### src/rtl/execute_lane.sv
// execute_lane: forwarding operand select, single-cycle ALU and iterative mul/div into the E/M register.
// Define EXEC_DIV_EN to build the restoring divider; otherwise DIV ops complete at once flagged illegal.
module execute_lane #(
    parameter int WIDTH = 32,
    parameter int NFWD  = 4,
    parameter int FSELW = 3
) (
    input  logic                  clk,
    input  logic                  reset,
    input  logic                  flush,
    input  logic                  valid_in,
    input  logic [2:0]            alucontrol,
    input  logic                  sign,
    input  logic                  mdsel,
    input  logic [1:0]            mdop,
    input  logic                  alusrc,
    input  logic                  regdst,
    input  logic [4:0]            rt,
    input  logic [4:0]            rd,
    input  logic [WIDTH-1:0]      signimm,
    input  logic [WIDTH-1:0]      rd1,
    input  logic [WIDTH-1:0]      rd2,
    input  logic [NFWD*WIDTH-1:0] fwd_data,
    input  logic [FSELW-1:0]      forwarda,
    input  logic [FSELW-1:0]      forwardb,
    output logic                  busy,
    output logic                  valid_out,
    output logic [WIDTH-1:0]      solution,
    output logic [WIDTH-1:0]      writedata,
    output logic [4:0]            writereg,
    output logic                  zero,
    output logic                  illegal
);
    localparam int CW = $clog2(WIDTH);
    typedef enum logic [1:0] {IDLE, MUL, DIV} state_t;
    state_t state;
    logic [CW-1:0] count;
    logic [WIDTH-1:0] srca, fwdb, srcb, alu_res, short_res, mag_a, mag_b_in, bmag, wdata_h, mul_res, md_res;
    logic [2*WIDTH-1:0] acc, acc_next, mul_next, prod;
    logic [WIDTH:0] mul_sum;
    logic [4:0] wreg, wreg_h;
    logic nega, negb, hi_sel, md_long, ill;

    function automatic logic [WIDTH-1:0] pick(input logic [FSELW-1:0] fs, input logic [WIDTH-1:0] base);
        pick = (fs == '0) ? base : '0;
        for (int k = 0; k < NFWD; k++)
            if (fs == FSELW'(k + 1)) pick = fwd_data[k*WIDTH +: WIDTH];
    endfunction

    assign srca      = pick(forwarda, rd1);
    assign fwdb      = pick(forwardb, rd2);
    assign srcb      = alusrc ? signimm : fwdb;
    assign wreg      = regdst ? rd : rt;
    assign mag_a     = (sign & srca[WIDTH-1]) ? -srca : srca;
    assign mag_b_in  = (sign & srcb[WIDTH-1]) ? -srcb : srcb;
    assign short_res = mdsel ? '0 : alu_res;

    always_comb begin
        case (alucontrol)
            3'b000:  alu_res = srca & srcb;
            3'b001:  alu_res = srca | srcb;
            3'b010:  alu_res = srca + srcb;
            3'b011:  alu_res = ~(srca | srcb);
            3'b100:  alu_res = srca ^ srcb;
            3'b101:  alu_res = srca << srcb[4:0];
            3'b110:  alu_res = srca - srcb;
            default: alu_res = {{(WIDTH-1){1'b0}}, sign ? ($signed(srca) < $signed(srcb)) : (srca < srcb)};
        endcase
    end

    // Shift-add on magnitudes: multiplier sits in the low half and drains out as the product fills in.
    assign mul_sum  = {1'b0, acc[2*WIDTH-1:WIDTH]} + (acc[0] ? {1'b0, bmag} : '0);
    assign mul_next = {mul_sum, acc[WIDTH-1:1]};
    assign prod     = (nega ^ negb) ? -mul_next : mul_next;
    assign mul_res  = hi_sel ? prod[2*WIDTH-1:WIDTH] : prod[WIDTH-1:0];

`ifdef EXEC_DIV_EN
    logic [WIDTH:0] rem_try;
    logic [WIDTH-1:0] rem_sub, quo, rem, div_res;
    logic [2*WIDTH-1:0] div_next;
    logic ge;
    // Restoring step: remainder in the high half, dividend shifts out of the low half as quotient bits shift in.
    assign rem_try  = {acc[2*WIDTH-1:WIDTH], acc[WIDTH-1]};
    assign ge       = rem_try >= {1'b0, bmag};
    assign rem_sub  = rem_try[WIDTH-1:0] - bmag;
    assign div_next = {ge ? rem_sub : rem_try[WIDTH-1:0], acc[WIDTH-2:0], ge};
    assign quo      = div_next[WIDTH-1:0];
    assign rem      = div_next[2*WIDTH-1:WIDTH];
    assign div_res  = hi_sel ? (nega ? -rem : rem) : (bmag == '0) ? '1 : ((nega ^ negb) ? -quo : quo);
    assign acc_next = (state == DIV) ? div_next : mul_next;
    assign md_res   = (state == DIV) ? div_res : mul_res;
    assign md_long  = mdsel;
    assign ill      = 1'b0;
`else
    assign acc_next = mul_next;
    assign md_res   = mul_res;
    assign md_long  = mdsel & ~mdop[1];
    assign ill      = mdsel & mdop[1];
`endif

    always_ff @(posedge clk or posedge reset) begin
        if (reset) begin
            state <= IDLE; count <= '0; acc <= '0; bmag <= '0; nega <= 1'b0; negb <= 1'b0; hi_sel <= 1'b0;
            wreg_h <= '0; wdata_h <= '0; busy <= 1'b0; valid_out <= 1'b0; solution <= '0;
            writedata <= '0; writereg <= '0; zero <= 1'b0; illegal <= 1'b0;
        end else begin
            valid_out <= 1'b0;
            if (flush) begin
                state <= IDLE; busy <= 1'b0; count <= '0;
            end else if (state == IDLE) begin
                if (valid_in & md_long) begin
                    state <= mdop[1] ? DIV : MUL; busy <= 1'b1; count <= '0;
                    acc <= {{WIDTH{1'b0}}, mag_a}; bmag <= mag_b_in;
                    nega <= sign & srca[WIDTH-1]; negb <= sign & srcb[WIDTH-1];
                    hi_sel <= mdop[0]; wreg_h <= wreg; wdata_h <= fwdb;
                end else if (valid_in) begin
                    valid_out <= 1'b1; solution <= short_res; zero <= short_res == '0;
                    illegal <= ill; writedata <= fwdb; writereg <= wreg;
                end
            end else begin
                acc <= acc_next; count <= count + 1'b1;
                if (count == CW'(WIDTH - 1)) begin
                    state <= IDLE; busy <= 1'b0; count <= '0; valid_out <= 1'b1;
                    solution <= md_res; zero <= md_res == '0; illegal <= 1'b0;
                    writedata <= wdata_h; writereg <= wreg_h;
                end
            end
        end
    end
endmodule

### config.mk
export PLATFORM = ihp-sg13g2
export DESIGN_NAME = execute_lane
export DESIGN_NICKNAME = d
export VERILOG_FILES = /design/src/rtl/execute_lane.sv
export SDC_FILE = /design/constraint.sdc
export NUM_CORES = 1
export LEC_CHECK = 0
export BUFFER_PORTS_ARGS = -buffer_cell sg13g2_buf_2
export CELL_PAD_IN_SITES_DETAIL_PLACEMENT = 0
export CELL_PAD_IN_SITES_GLOBAL_PLACEMENT = 1
export CORE_ASPECT_RATIO = 1.4
export CORE_UTILIZATION = 42
export CTS_CLUSTER_DIAMETER = 60
export DETAILED_ROUTE_END_ITERATION = 12
export GPL_TIMING_DRIVEN = 0
export PLACE_DENSITY = 0.9
export SLEW_MARGIN = 10
export SYNTH_ARGS = -nofsm -noshare
export SYNTH_HDL_FRONTEND = slang
export SYNTH_SLANG_ARGS = --single-unit
### constraint.sdc
create_clock -name clk -period 3.7 [get_ports clk]
set_clock_uncertainty 0.15 [all_clocks]
set_input_delay 0 -clock clk [delete_from_list [all_inputs] [get_ports clk]]
set_output_delay 0 -clock clk [all_outputs]
set_load 0.03 [all_outputs]
Word-level counts from Yosys, hierarchy flattened
Index checks and enable logic that the tools add are counted.

operators by class
  add/subtract/negate cells = 7
  magnitude comparators = 2
  equality and inequality tests = 19
  shift-type cells = 1
  mux-type cells = 59
  bitwise gates (word level) = 12
  reduce and logical (&&, ||, !) cells = 12

operators by type and width
  operator                                                                count
  32-bit two-way mux                                                      24
  32-bit case mux with 7 select lines                                     1
  64-bit two-way mux                                                      3
  32-bit logical NOT                                                      2
  32-bit < comparator                                                     2
  32-bit negation                                                         2
  64-bit negation                                                         1
  5-bit two-way mux                                                       9
  32-bit by 32-bit adder with 33-bit output                               1
  32-bit adder                                                            1
  32-bit AND                                                              1
  32-bit NOT                                                              1
  32-bit OR                                                               1
  32-bit by 5-bit left shift with 32-bit output                           1
  32-bit subtractor                                                       1
  32-bit bitwise XOR                                                      1
  3-bit by 2-bit equality test with 1-bit output (second input constant)  6
  1-bit two-way mux                                                       17
  3-bit equality test (second input constant)                             5
  2-bit two-way mux                                                       5
  3-bit by 1-bit equality test with 1-bit output (second input constant)  3
  3-bit logical NOT                                                       3
  5-bit by 1-bit adder with 5-bit output (second input constant)          1
  1-bit AND                                                               5
  12 further kinds                                                        15

storage, ports and cells
  register bits after elaboration = 216
  bits of input ports = 253

Logic depth before layout (Yosys ltp)
Gate-level depths: netlist (run 1).

  depth after elaboration = 15
  depth in mapped cells = 30

Worst setup path before layout (run 1)
No wires, ideal clock.

  path kind = register to register
  from = reg acc[1]
  to = reg solution[31]
  library setup time = 0.119 ns
  arrival time = 3.501 ns
  required time = 3.431 ns
  slack = -0.070 ns
  stages on the path, launching flop included = 30
  path buffers = 9
  clock period less this slack = 3.770 ns
  path through = dfrbpq_1 -> buf_8 -> or4_1 -> buf_4 -> or4_1 -> buf_4 -> nor4_2 -> and3_1 -> buf_8 -> and3_2 -> buf_8 -> and4_1 -> buf_8 -> and2_2 -> buf_8 -> nand4_1 -> buf_4 -> nor4_2 -> nand4_1 -> nor4_2 -> or2_1 -> buf_8 -> nand2_2 -> nor4_2 -> and2_2 -> a21oi_2 -> nand3b_1 -> o21ai_1 -> a21oi_1 -> a21o_1

on the way
  word-level cells in the longest chain between the ends = 5

ends and longest elaborated chain
  item                    RTL line  source
  start, declared         39        logic [2*WIDTH-1:0] acc, acc_next, mul_next, prod;
  start signal, assigned  113       acc <= {{WIDTH{1'b0}}, mag_a}; bmag <= mag_b_in;
  start signal, assigned  121       acc <= acc_next; count <= count + 1'b1;
  64-bit negation         74        assign prod = (nega ^ negb) ? -mul_next : mul_next;
  64-bit two-way mux      74
  32-bit two-way mux      75        assign mul_res = hi_sel ? prod[2*WIDTH-1:WIDTH] : prod[WIDTH-1:0];
  32-bit two-way mux      122       if (count == CW'(WIDTH - 1)) begin
  32-bit two-way mux      110       end else if (state == IDLE) begin
  end signal, assigned    104       wreg_h <= '0; wdata_h <= '0; busy <= 1'b0; valid_out <= 1'b0; solution <= '0;
  end signal, assigned    117       valid_out <= 1'b1; solution <= short_res; zero <= short_res == '0;
  end signal, assigned    124       solution <= md_res; zero <= md_res == '0; illegal <= 1'b0;
  end, declared           28        output logic [WIDTH-1:0] solution,

Every way passes these cells. The select of a mux whose other input is x is not followed.
A chain may end at the register's enable or synchronous reset.

Final worst setup path (run 1)
  from = reg acc[0]
  to = reg zero

on the way
  word-level cells in the longest chain between the ends = 8

ends and longest elaborated chain
  item                                         RTL line  source
  32-bit two-way mux *                         72        assign mul_sum = {1'b0, acc[2*WIDTH-1:WIDTH]} + (acc[0] ? {1'b0, bmag} : '0);
  32-bit by 32-bit adder with 33-bit output *  72
  64-bit negation                              74
  64-bit two-way mux *                         74
  32-bit two-way mux *                         75
  32-bit logical NOT *                         124
  1-bit two-way mux *                          122
  1-bit two-way mux *                          110
  end signal, assigned                         105       writedata <= '0; writereg <= '0; zero <= 1'b0; illegal <= 1'b0;
  end signal, assigned                         117
  end signal, assigned                         124
  end, declared                                31        output logic zero,

Every way passes the cells marked *; elsewhere a longest branch is shown, timed or not. The select of a mux whose other input is x is not followed.

==> metrics.txt, run 1 <==
highest routing layer actually used=Metal5; RSZ-0062 raised after global routing=yes; Final Max Slew Viols=0; Core ar.=113000 um2; worst slew pin tran=0.438 ns; drt wl/cell=~37 um; clock root cell=buf_16; setup ws final=-0.188 ns; TritonRoute pass-1 iters=5; critical path capture point type=flip-flop; Post-Syn Area=around 48000 um2; Setup-failing EPs final=6; CTS tree=built; Synth area leaders=dfrbpq_1, o21ai_1, mux2_1; Ys Warns=1; Overall Global Routing Usage=0.162; RePlAce Congestion=a little under 0.6; Worst EP required=between 3 and 4 ns; die area=140000 um2; Die H=between 400 and 500 um; startpoint types=flip-flop; Worst path most repeated cell=buf_8; post-route ant nets=0; number of synthesized register bits=~220; clock-pin slew on the worst setup and hold paths=approximately 0.03 ns; CTS max path bufs=3; failing checks=setup timing; Syn-to-layout area delta=22.9%; Buffers & Inverters on Critical Path=14; total power=0.0115 W; Fmax achieved=257 MHz; ys flop type=dfrbpq_1; Num CTS Buffers=between 40 and 50; Layout Utilization=0.521; fin crit period=just under 4 ns; initial antenna violation count=0; total clock sinks=~220; Tapcells=0; worst skew pair latency=between 0.2 and 0.3 ns; average cell area after synthesis=about 12 um2; Vias=approximately 35000; largest net degree at the start of global routing=9; worst setup path category=reg2reg; Reg area=10600 um2; grt ovf=0; Metal2 Wirelength=between 70 and 80 mm; H-tree depth=3; area of the multi-input gates=approximately 32000 um2; die width=approximately 320 um; Synth top area share=0.220; final critical-path share of the clock period=1.05; Starting Density=0.424; status=complete, but fails checks; Worst slew margin=0.825; pins over their fanout limit=0; number of global-route vias before repair=about 31000; DRC viols=0; FILL cells=6816; CP peak stage delay=about 0.26 ns; Post-Syn Nets=roughly 4200; Vias/cell=7.14; Initial DRC Count=a little under 4000; nets=between 5000 and 6000; max cap viols=0; crit path DAT=around 3.9 ns; Power Dens Cells=roughly 200 nW/um2; Seq/Total Area, Yosys=0.220; Metal4 WL=approximately 36 mm; port bufs=around 310; dominant cell type by area after synthesis=dfrbpq_1; # IOs=326; Crit Path Max Fanout=8; drt total wl=approximately 180 mm; VDD IR max=~6300 uV; first-pass GRT wire length=around 250 mm; share of layout cells above drive strength 1=0.164; pre-CTS setup slack=-1.80 ns; Top delay family on crit path=simple AND/OR/NAND/NOR gates; Fin. Hold Viols=0; WL Metal3=approximately 66 mm; total leakage power=about 3700 nW; dpl hpwl=between 150 and 200 mm; row cnt=between 100 and 150; Cells after Synth=between 3000 and 4000; Distinct cells, synth=39; Min-Delay Path Class=in2reg; Slowest cell on crit path=or4_1; flop2flop setup slack=-0.19 ns
## per-layer routing
layer | vias to the layer above | global-route usage
Metal2 | 16200 | 0.396
Metal1 | 15700 | -
Metal4 | 71 | 0.0677
Metal3 | 2818 | 0.210
Metal5 | - | 0
## cell usage after synthesis, types with 12 or more instances
library cell / number
a221oi_1: 103
buf_8: 23
nand4_1: 44
xnor2_1: 145
or4_1: 19
a21o_1: 77
xor2_1: 67
mux2_1: 191
inv_1: 99
buf_2: 95
buf_4: 47
and3_1: 30
dfrbpq_1: 216
nand2b_1: 61
nor2b_1: 51
and4_1: 20
or2_1: 46
nor2_1: 430
buf_1: 394
or3_1: 18
a22oi_1: 128
a21oi_1: 353
nand2_1: 477
nor4_1: 39
nand3_1: 117
o21ai_1: 433
mux4_1: 21
and2_1: 94
nor4_2: 12
nor3_1: 81
nand3b_1: 29
## power breakdown
group          internal (W)  switching [W]
Clock               0.00181       0.000865
Sequential          0.00379       0.000133
Combinational       0.00194        0.00294
## cell families (layout without fill, tap and decap cells)
kind of cell           after synthesis  in the layout  share of synthesized area
multiplexers                       212            212                     0.0889
flip-flops                         216            216                      0.220
buffers and inverters              662           1550                      0.116
AND/OR/NAND/NOR                   1577           1577                      0.281
XOR/XNOR                           212            212                     0.0641
AO/OA/AOI/OAI                     1097           1097                      0.230
other                                0              1                          0
## through the flow
step | cell area [um2] | cells | hold WS, ns | TNS (ns)
3_5_place_dp | 52900 | 4567 | 0.113 | -33.18
5_1_grt | 59000 | 4864 | 0.0201 | -1.70
6_report | 59000 | 4865 | 0.0526 | -0.850
4_1_cts | 57200 | 4747 | 0.00126 | -0.601
2_1_floorplan | 48000 | 3976 | -0.0187 | -0.0583
3_3_place_gp | 50800 | 4287 | 0.111 | -6.51
## final cells by class
class,instances,area share
Multi-Input combinational cell,3098,0.550
Antenna cell,1,0.0000923
Clock buffer,47,0.0354
Clock inverter,5,0.000584
Sequential cell,216,0.180
Buffer,524,0.0843
Inverter,102,0.00997
Timing Repair Buffer,872,0.140
## cell usage in the layout (no fill, tap or decap), drive strengths merged, types with 39 or more instances in the layout
master and instances:
a21oi 356, buf 1404, nand2 480, or2 46, xnor2 145, a21o 77, nand4 44, nand2b 61
nor2b 51, and2 96, inv 107, nor4 51, mux2 191, nor2 431, a22oi 128, dlygate4sd3 39
a221oi 103, xor2 67, nor3 82, nand3 117, dfrbpq 216, o21ai 433
## sequential cells by signal, indices dropped and copies added (netlist names), 2 cells and up
name,count
solution,32
count,5
state,2
writedata,32
acc,64
writereg,5
wdata_h,32
bmag,32
wreg_h,5
## worst register-to-register path: cells and delay by family (launching register included)
| family | cells | stage delay, ns |
|---|---|---|
| buf+inv | 14 | 1.32 |
| simple gates | 9 | 1.32 |
| xor+xnor | 2 | 0.36 |
| flops | 1 | 0.20 |
| compound gates | 4 | 0.38 |
## worst paths after layout
path | from | to | cells after the start
setup / recovery | acc[0]$_DFFE_PP0P_ | zero$_DFFE_PP0P_ | 29
hold / removal | fwd_data[119] | wdata_h[23]$_DFFE_PP0P_ | 5
setup reg to reg | acc[0]$_DFFE_PP0P_ | zero$_DFFE_PP0P_ | 29
hold reg to reg | writedata[21]$_DFFE_PP0P_ | writedata[21]$_DFFE_PP0P_ | 2
max in group asynchronous | reset | acc[57]$_DFFE_PP0P_ | 6
min in group asynchronous | reset | writedata[9]$_DFFE_PP0P_ | 3
## repair_timing
| action | CTS | global route |
|---|---|---|
| gates cloned | 0 | 0 |
| hold buffers | 39 | 0 |
| resized for setup | 235 | 165 |
| endpoints found under the hold margin | 35 | 0 |
| setup buffers | 108 | 140 |
| setup endpoints to repair | 47 | 26 |
| pin swaps | 97 | 149 |
No activity file was read; power rests on OpenSTA's default activity.
==> run 2, diff against run 1 <==
--- a/config.mk
+++ b/config.mk
@@ -8,7 +8,7 @@
 export BUFFER_PORTS_ARGS = -buffer_cell sg13g2_buf_2
 export CELL_PAD_IN_SITES_DETAIL_PLACEMENT = 0
 export CELL_PAD_IN_SITES_GLOBAL_PLACEMENT = 1
-export CORE_ASPECT_RATIO = 1.4
+export CORE_ASPECT_RATIO = 1.75
 export CORE_UTILIZATION = 42
 export CTS_CLUSTER_DIAMETER = 60
 export DETAILED_ROUTE_END_ITERATION = 12
==> metrics.txt, run 2 (same netlist as run 1, synthesis figures left out) <==
status=complete, but fails checks; failing checks=setup timing; Die H=between 400 and 500 um; Worst EP required=~3.7 ns; setup ws final=-0.236 ns; Worst path most repeated cell=o21ai_1; die area=around 140000 um2; most frequent cells in the layout=buf_1, nand2_1, buf_2; RR Startpoint=acc[8]$_DFFE_PP0P_; Num CTS Buffers=39; Reg area=between 10000 and 15000 um2; Metal4 WL=approximately 46 mm; Most flops, register=acc; Slowest cell on crit path=a221oi_1; Metal2 Wirelength=80.1 mm; critical path capture point type=flip-flop; number of global-route vias before repair=31300; flop2flop setup slack=-0.22 ns; Power Internal=~0.0075 W; DRC viols=0; Largest register FFs=64; max cap viols=0; row cnt=between 100 and 150; post-route ant nets=0; total clock sinks=approximately 220; clock-pin slew on the worst setup and hold paths=0.03 ns; share of layout cells above drive strength 1=0.168; WL Metal3=between 60 and 70 mm; hold_sp=fwd_data[118]; Clock Power Share=0.223; dpl hpwl=156 mm; CTS max path bufs=3; first-pass GRT wire length=about 260 mm; area of the multi-input gates=roughly 33000 um2; Final Cell Area=between 50000 and 60000 um2; worst skew pair latency=about 0.28 ns; FILL cells=between 6000 and 7000; largest net degree at the start of global routing=9; dpl cell area=~53000 um2; final critical-path share of the clock period=1.06; Worst slew margin=0.766; Psw=about 0.004 W; reg2reg end=solution[30]$_DFFE_PP0P_; Vias=approximately 36000; Power Dens Cells=around 190 nW/um2; total leakage power=about 3700 nW; VDD IR max=9690 uV; Final Max Slew Viols=0; Starting Density=0.426; Reg power frac=0.343; total power=0.0115 W; Crit Path Max Fanout=8; drt total wl=188 mm; Final Instance Count excl. Fillers=around 4900; Vias/cell=around 7.3; worst setup path category=in2reg; Reg2Reg Depth=23; RSZ-0062 raised after global routing=yes; initial antenna violation count=0; pre-CTS setup slack=-1.89 ns; clock root cell=buf_16; # IOs=about 330; part of the power in combinational logic=0.434; Syn-to-layout area delta=24.0%; worst hold endpoint=wdata_h[22]$_DFFE_PP0P_; CTS tree=built; Fmax achieved=between 200 and 300 MHz; H-tree depth=3; startpoint types=primary input; crit path DAT=about 3.9 ns; Core ar.=approximately 110000 um2; commonest non-fill, non-tap cell in the layout=buf_1; grt ovf=0; DP Cell Count=around 4600; nets=approximately 5000; Antenna diodes=0; Setup-failing EPs final=6; Fin Hold WS=between 0.06 and 0.07 ns; TritonRoute pass-1 iters=5; Fin. Hold Viols=0; Min-Delay Path Class=in2reg; RePlAce Congestion=just under 0.7; Overall Global Routing Usage=0.168; Initial DRC Count=about 4400; worst slew pin tran=roughly 0.59 ns; fin crit period=a little under 4 ns; hold path cells=5; port bufs=311; CP peak stage delay=0.42 ns; pins over their fanout limit=0; die width=slightly below 300 um; Tapcells=0; drt wl/cell=a little under 40 um; Switching Share=0.348
-- run 2: cell types whose count changed in the layout (fill, tap and decap cells not counted), sizes merged --
cell         before   now
antennanp         1     0
buf            1404  1428
dlygate4sd3      39    42
inv             107   108
-- run 2: worst max-delay path by stage --
| stage | start | endpoint | slack (ns) | depth (start not counted) |
|---|---|---|---|---|
| final | forwardb[0] | zero$_DFFE_PP0P_ | -0.24 | 28 |
| after global routing | acc[2]$_DFFE_PP0P_ | solution[30]$_DFFE_PP0P_ | -0.39 | 23 |
| after CTS | acc[4]$_DFFE_PP0P_ | solution[30]$_DFFE_PP0P_ | -0.18 | 23 |
| after detailed placement | acc[0]$_DFFE_PP0P_ | zero$_DFFE_PP0P_ | -1.89 | 30 |
| after global placement | acc[1]$_DFFE_PP0P_ | zero$_DFFE_PP0P_ | -0.90 | 29 |
| after floorplan | acc[1]$_DFFE_PP0P_ | solution[31]$_DFFE_PP0P_ | -0.05 | 29 |
-- run 2: through the flow --
step / utilization / setup TNS [ns]
finish: 0.528 / -1.00
global placement: 0.451 / -8.24
detailed placement: 0.469 / -39.07
CTS: 0.514 / -0.602
global route: 0.528 / -2.20
floorplan: - / -0.0583
-- run 2: cell type report --
| class | count | area share |
|---|---|---|
| clock inverter | 6 | 0.000671 |
| multi-input combinational | 3098 | 0.547 |
| clock buffer | 44 | 0.0332 |
| inverter | 102 | 0.00988 |
| buffer | 513 | 0.0838 |
| timing repair buffer | 913 | 0.147 |
| sequential | 216 | 0.178 |
-- run 2: power by group through the flow --
stage	combinational (W)	clock, W	sequential (W)
2_1_floorplan	0.00284	0	0.00405
3_3_place_gp	0.00416	0	0.00395
3_5_place_dp	0.00438	0	0.00393
4_1_cts	0.00466	0.00255	0.00393
5_1_grt	0.00530	0.00264	0.00396
6_report	0.00497	0.00256	0.00393
-- run 2: layer usage --
| metal | track usage | share of wire | vias up |
|---|---|---|---|
| Metal3 | 0.187 | 0.33 | 2989 |
| Metal4 | 0.104 | 0.24 | 151 |
| Metal1 | - | - | 15700 |
| Metal5 | 0 | 0.0027 | - |
| Metal2 | 0.417 | 0.43 | 16700 |
-- run 2: worst max-delay path: cells and delay by family --
kind,cells,cell delay [ns]
AO/OA/AOI/OAI,10,1.47
buffers and inverters,11,1.24
multiplexers,3,0.54
AND/OR/NAND/NOR,4,0.67
-- run 2: timing repair --
item	in CTS	in global routing
endpoints found under the setup margin	50	26
hold endpoints to repair	41	0
pin swaps	116	167
hold buffers	42	0
gates resized for setup	283	174
setup buffers	177	130
==> run 3, diff against run 2 <==
--- a/config.mk
+++ b/config.mk
@@ -9,11 +9,11 @@
 export CELL_PAD_IN_SITES_DETAIL_PLACEMENT = 0
 export CELL_PAD_IN_SITES_GLOBAL_PLACEMENT = 1
 export CORE_ASPECT_RATIO = 1.75
-export CORE_UTILIZATION = 42
+export CORE_UTILIZATION = 47
 export CTS_CLUSTER_DIAMETER = 60
 export DETAILED_ROUTE_END_ITERATION = 12
 export GPL_TIMING_DRIVEN = 0
-export PLACE_DENSITY = 0.9
+export PLACE_DENSITY = 0.95
 export SLEW_MARGIN = 10
 export SYNTH_ARGS = -nofsm -noshare
 export SYNTH_HDL_FRONTEND = slang
==> constraint.sdc (replaced) <==
create_clock -name clk -period 3.8 [get_ports clk]
set_clock_uncertainty 0.15 [all_clocks]
set_input_delay 0 -clock clk [delete_from_list [all_inputs] [get_ports clk]]
set_output_delay 0 -clock clk [all_outputs]
set_load 0.03 [all_outputs]
==> metrics.txt, run 3 (same netlist as run 1, synthesis figures left out) <==
status=complete, but fails checks; failing checks=setup timing; nets=around 5000; part of the power in combinational logic=0.433; Power Internal=approximately 0.0073 W; Core ar.=a little over 100000 um2; flop2flop setup slack=-0.08 ns; fin crit period=3.95 ns; Slowest cell on crit path=mux4_1; Antenna diodes=0; row cnt=approximately 110; RSZ-0062 raised after global routing=yes; Top delay family on crit path=buffers and inverters; largest net degree at the start of global routing=9; Initial DRC Count=4365; critical path capture point type=flip-flop; CTS max path bufs=3; CTS tree=built; Worst EP required=between 3 and 4 ns; Syn-to-layout area delta=24.1%; worst setup path category=in2reg; pins over their fanout limit=0; FILL cells=roughly 5700; Setup-failing EPs final=7; Num CTS Buffers=39; number of global-route vias before repair=a little over 30000; Vias=35600; TritonRoute pass-1 iters=5; Final Max Slew Viols=0; Die H=approximately 460 um; VDD IR max=between 6000 and 7000 uV; DRC viols=0; Fin. Hold Viols=0; worst skew pair latency=0.27 ns; Layout Utilization=0.589; final critical-path share of the clock period=1.04; Buffers & Inverters on Critical Path=between 40 and 50; Clock Power Share=0.224; Largest register FFs=64; Reg area=~11000 um2; commonest non-fill, non-tap cell in the layout=buf_1; Switching Share=0.346; area of the multi-input gates=between 30000 and 40000 um2; worst slew pin tran=about 0.57 ns; Worst path most repeated cell=buf_1; Power Dens Cells=approximately 190 nW/um2; setup ws final=-0.145 ns; clock-pin slew on the worst setup and hold paths=roughly 0.020 ns; die area=roughly 130000 um2; Fmax achieved=around 250 MHz; share of layout cells above drive strength 1=0.168; Most flops, register=acc; Psw=a little under 0.004 W; H-tree depth=3; dpl hpwl=roughly 150 mm; most frequent cells in the layout=buf_1, nand2_1, buf_2; drt total wl=186 mm; Worst slew margin=0.773; Tapcells=0; Overall Global Routing Usage=0.183; Vias/cell=between 7 and 8; total power=~0.011 W; clock root cell=buf_16; port bufs=a little over 300; Crit Path Max Fanout=8; RePlAce Congestion=between 0.7 and 0.8; Reg power frac=0.343; # IOs=between 300 and 400; die width=roughly 280 um; startpoint types=primary input; total leakage power=2970 nW; CP peak stage delay=approximately 0.22 ns; first-pass GRT wire length=between 200 and 300 mm; drt wl/cell=~38 um; total clock sinks=216; Min-Delay Path Class=in2reg; Starting Density=0.475; grt ovf=0; max cap viols=0; post-route ant nets=0; initial antenna violation count=0; crit path DAT=3.93 ns
==> run 3: changes by cell type in the layout (fill, tap and decap cells not counted), moves of 3 or more <==
cell and delta:
buf_1 +16, nor2_2 +4, dfrbpq_1 -10, buf_16 +3, nor2b_2 -3, nor2b_1 +3, mux2_1 +3, dfrbpq_2 +10
nor2_1 -4, buf_4 +13, mux2_2 -3, buf_8 -10, buf_2 -10
==> run 3: worst min-delay path, stage by stage <==
cell and delay, ns:
buf_2 0.06, nor2b_1 0.07, a22oi_1 0.12, buf_8 0.12
o21ai_1 0.07
==> run 3: final timing paths <==
kind                                           start                   endpoint  depth (start not counted)
setup / recovery                         forwardb[0]  writedata[19]$_DFFE_PP0P_                         48
hold / removal                         fwd_data[109]    wdata_h[13]$_DFFE_PP0P_                          5
setup reg to reg                  acc[8]$_DFFE_PP0P_           zero$_DFFE_PP0P_                         23
hold reg to reg            writedata[23]$_DFFE_PP0P_  writedata[23]$_DFFE_PP0P_                          2
max in group asynchronous                      reset      wreg_h[4]$_DFFE_PP0P_                          7
min in group asynchronous                      reset        bmag[5]$_DFFE_PP0P_                          4
==> run 3: cell type report <==
cell class              count  share of cell area
repair buffers            925               0.148
clock buffers              44              0.0335
flip-flops and latches    216               0.178
multi-input cells        3098               0.546
clock inverters             4            0.000426
plain buffers             512              0.0846
inverters                 102             0.00987
==> run 3: repair_timing <==
action | 4_1_cts | 5_1_grt
endpoints found under the setup margin | 44 | 21
endpoints found under the hold margin | 34 | 0
setup buffers | 117 | 181
hold buffers | 41 | 0
resized for setup | 224 | 227
pin swaps | 110 | 158
==> run 3: metal layers <==
layer	track usage	up-vias	routed length, um
Metal1	-	15700	-
Metal2	0.450	16500	77300
Metal3	0.205	3216	60600
Metal4	0.113	195	47100
Metal5	0	-	487
==> run 3: power by group through the flow <==
| stage | Clock, W | Sequential [W] | Combinational [W] |
|---|---|---|---|
| 2_1_floorplan | 0 | 0.00394 | 0.00277 |
| 3_3_place_gp | 0 | 0.00384 | 0.00402 |
| 3_5_place_dp | 0 | 0.00382 | 0.00424 |
| 4_1_cts | 0.00250 | 0.00382 | 0.00447 |
| 5_1_grt | 0.00258 | 0.00387 | 0.00517 |
| 6_report | 0.00251 | 0.00384 | 0.00485 |
==> run 3: through the flow <==
stage	area [um2]	instances	hold WS (ns)	TNS [ns]	setup slack (ns)
3_3_place_gp	50800	4287	0.0870	-5.48	-0.807
5_1_grt	59600	4901	0.0283	-1.21	-0.283
6_report	59600	4901	0.0627	-0.603	-0.145
4_1_cts	57100	4745	0.00149	-0.0354	-0.0354
3_5_place_dp	52900	4568	0.0842	-30.45	-1.76
2_1_floorplan	48000	3976	-0.0187	0	0.0302
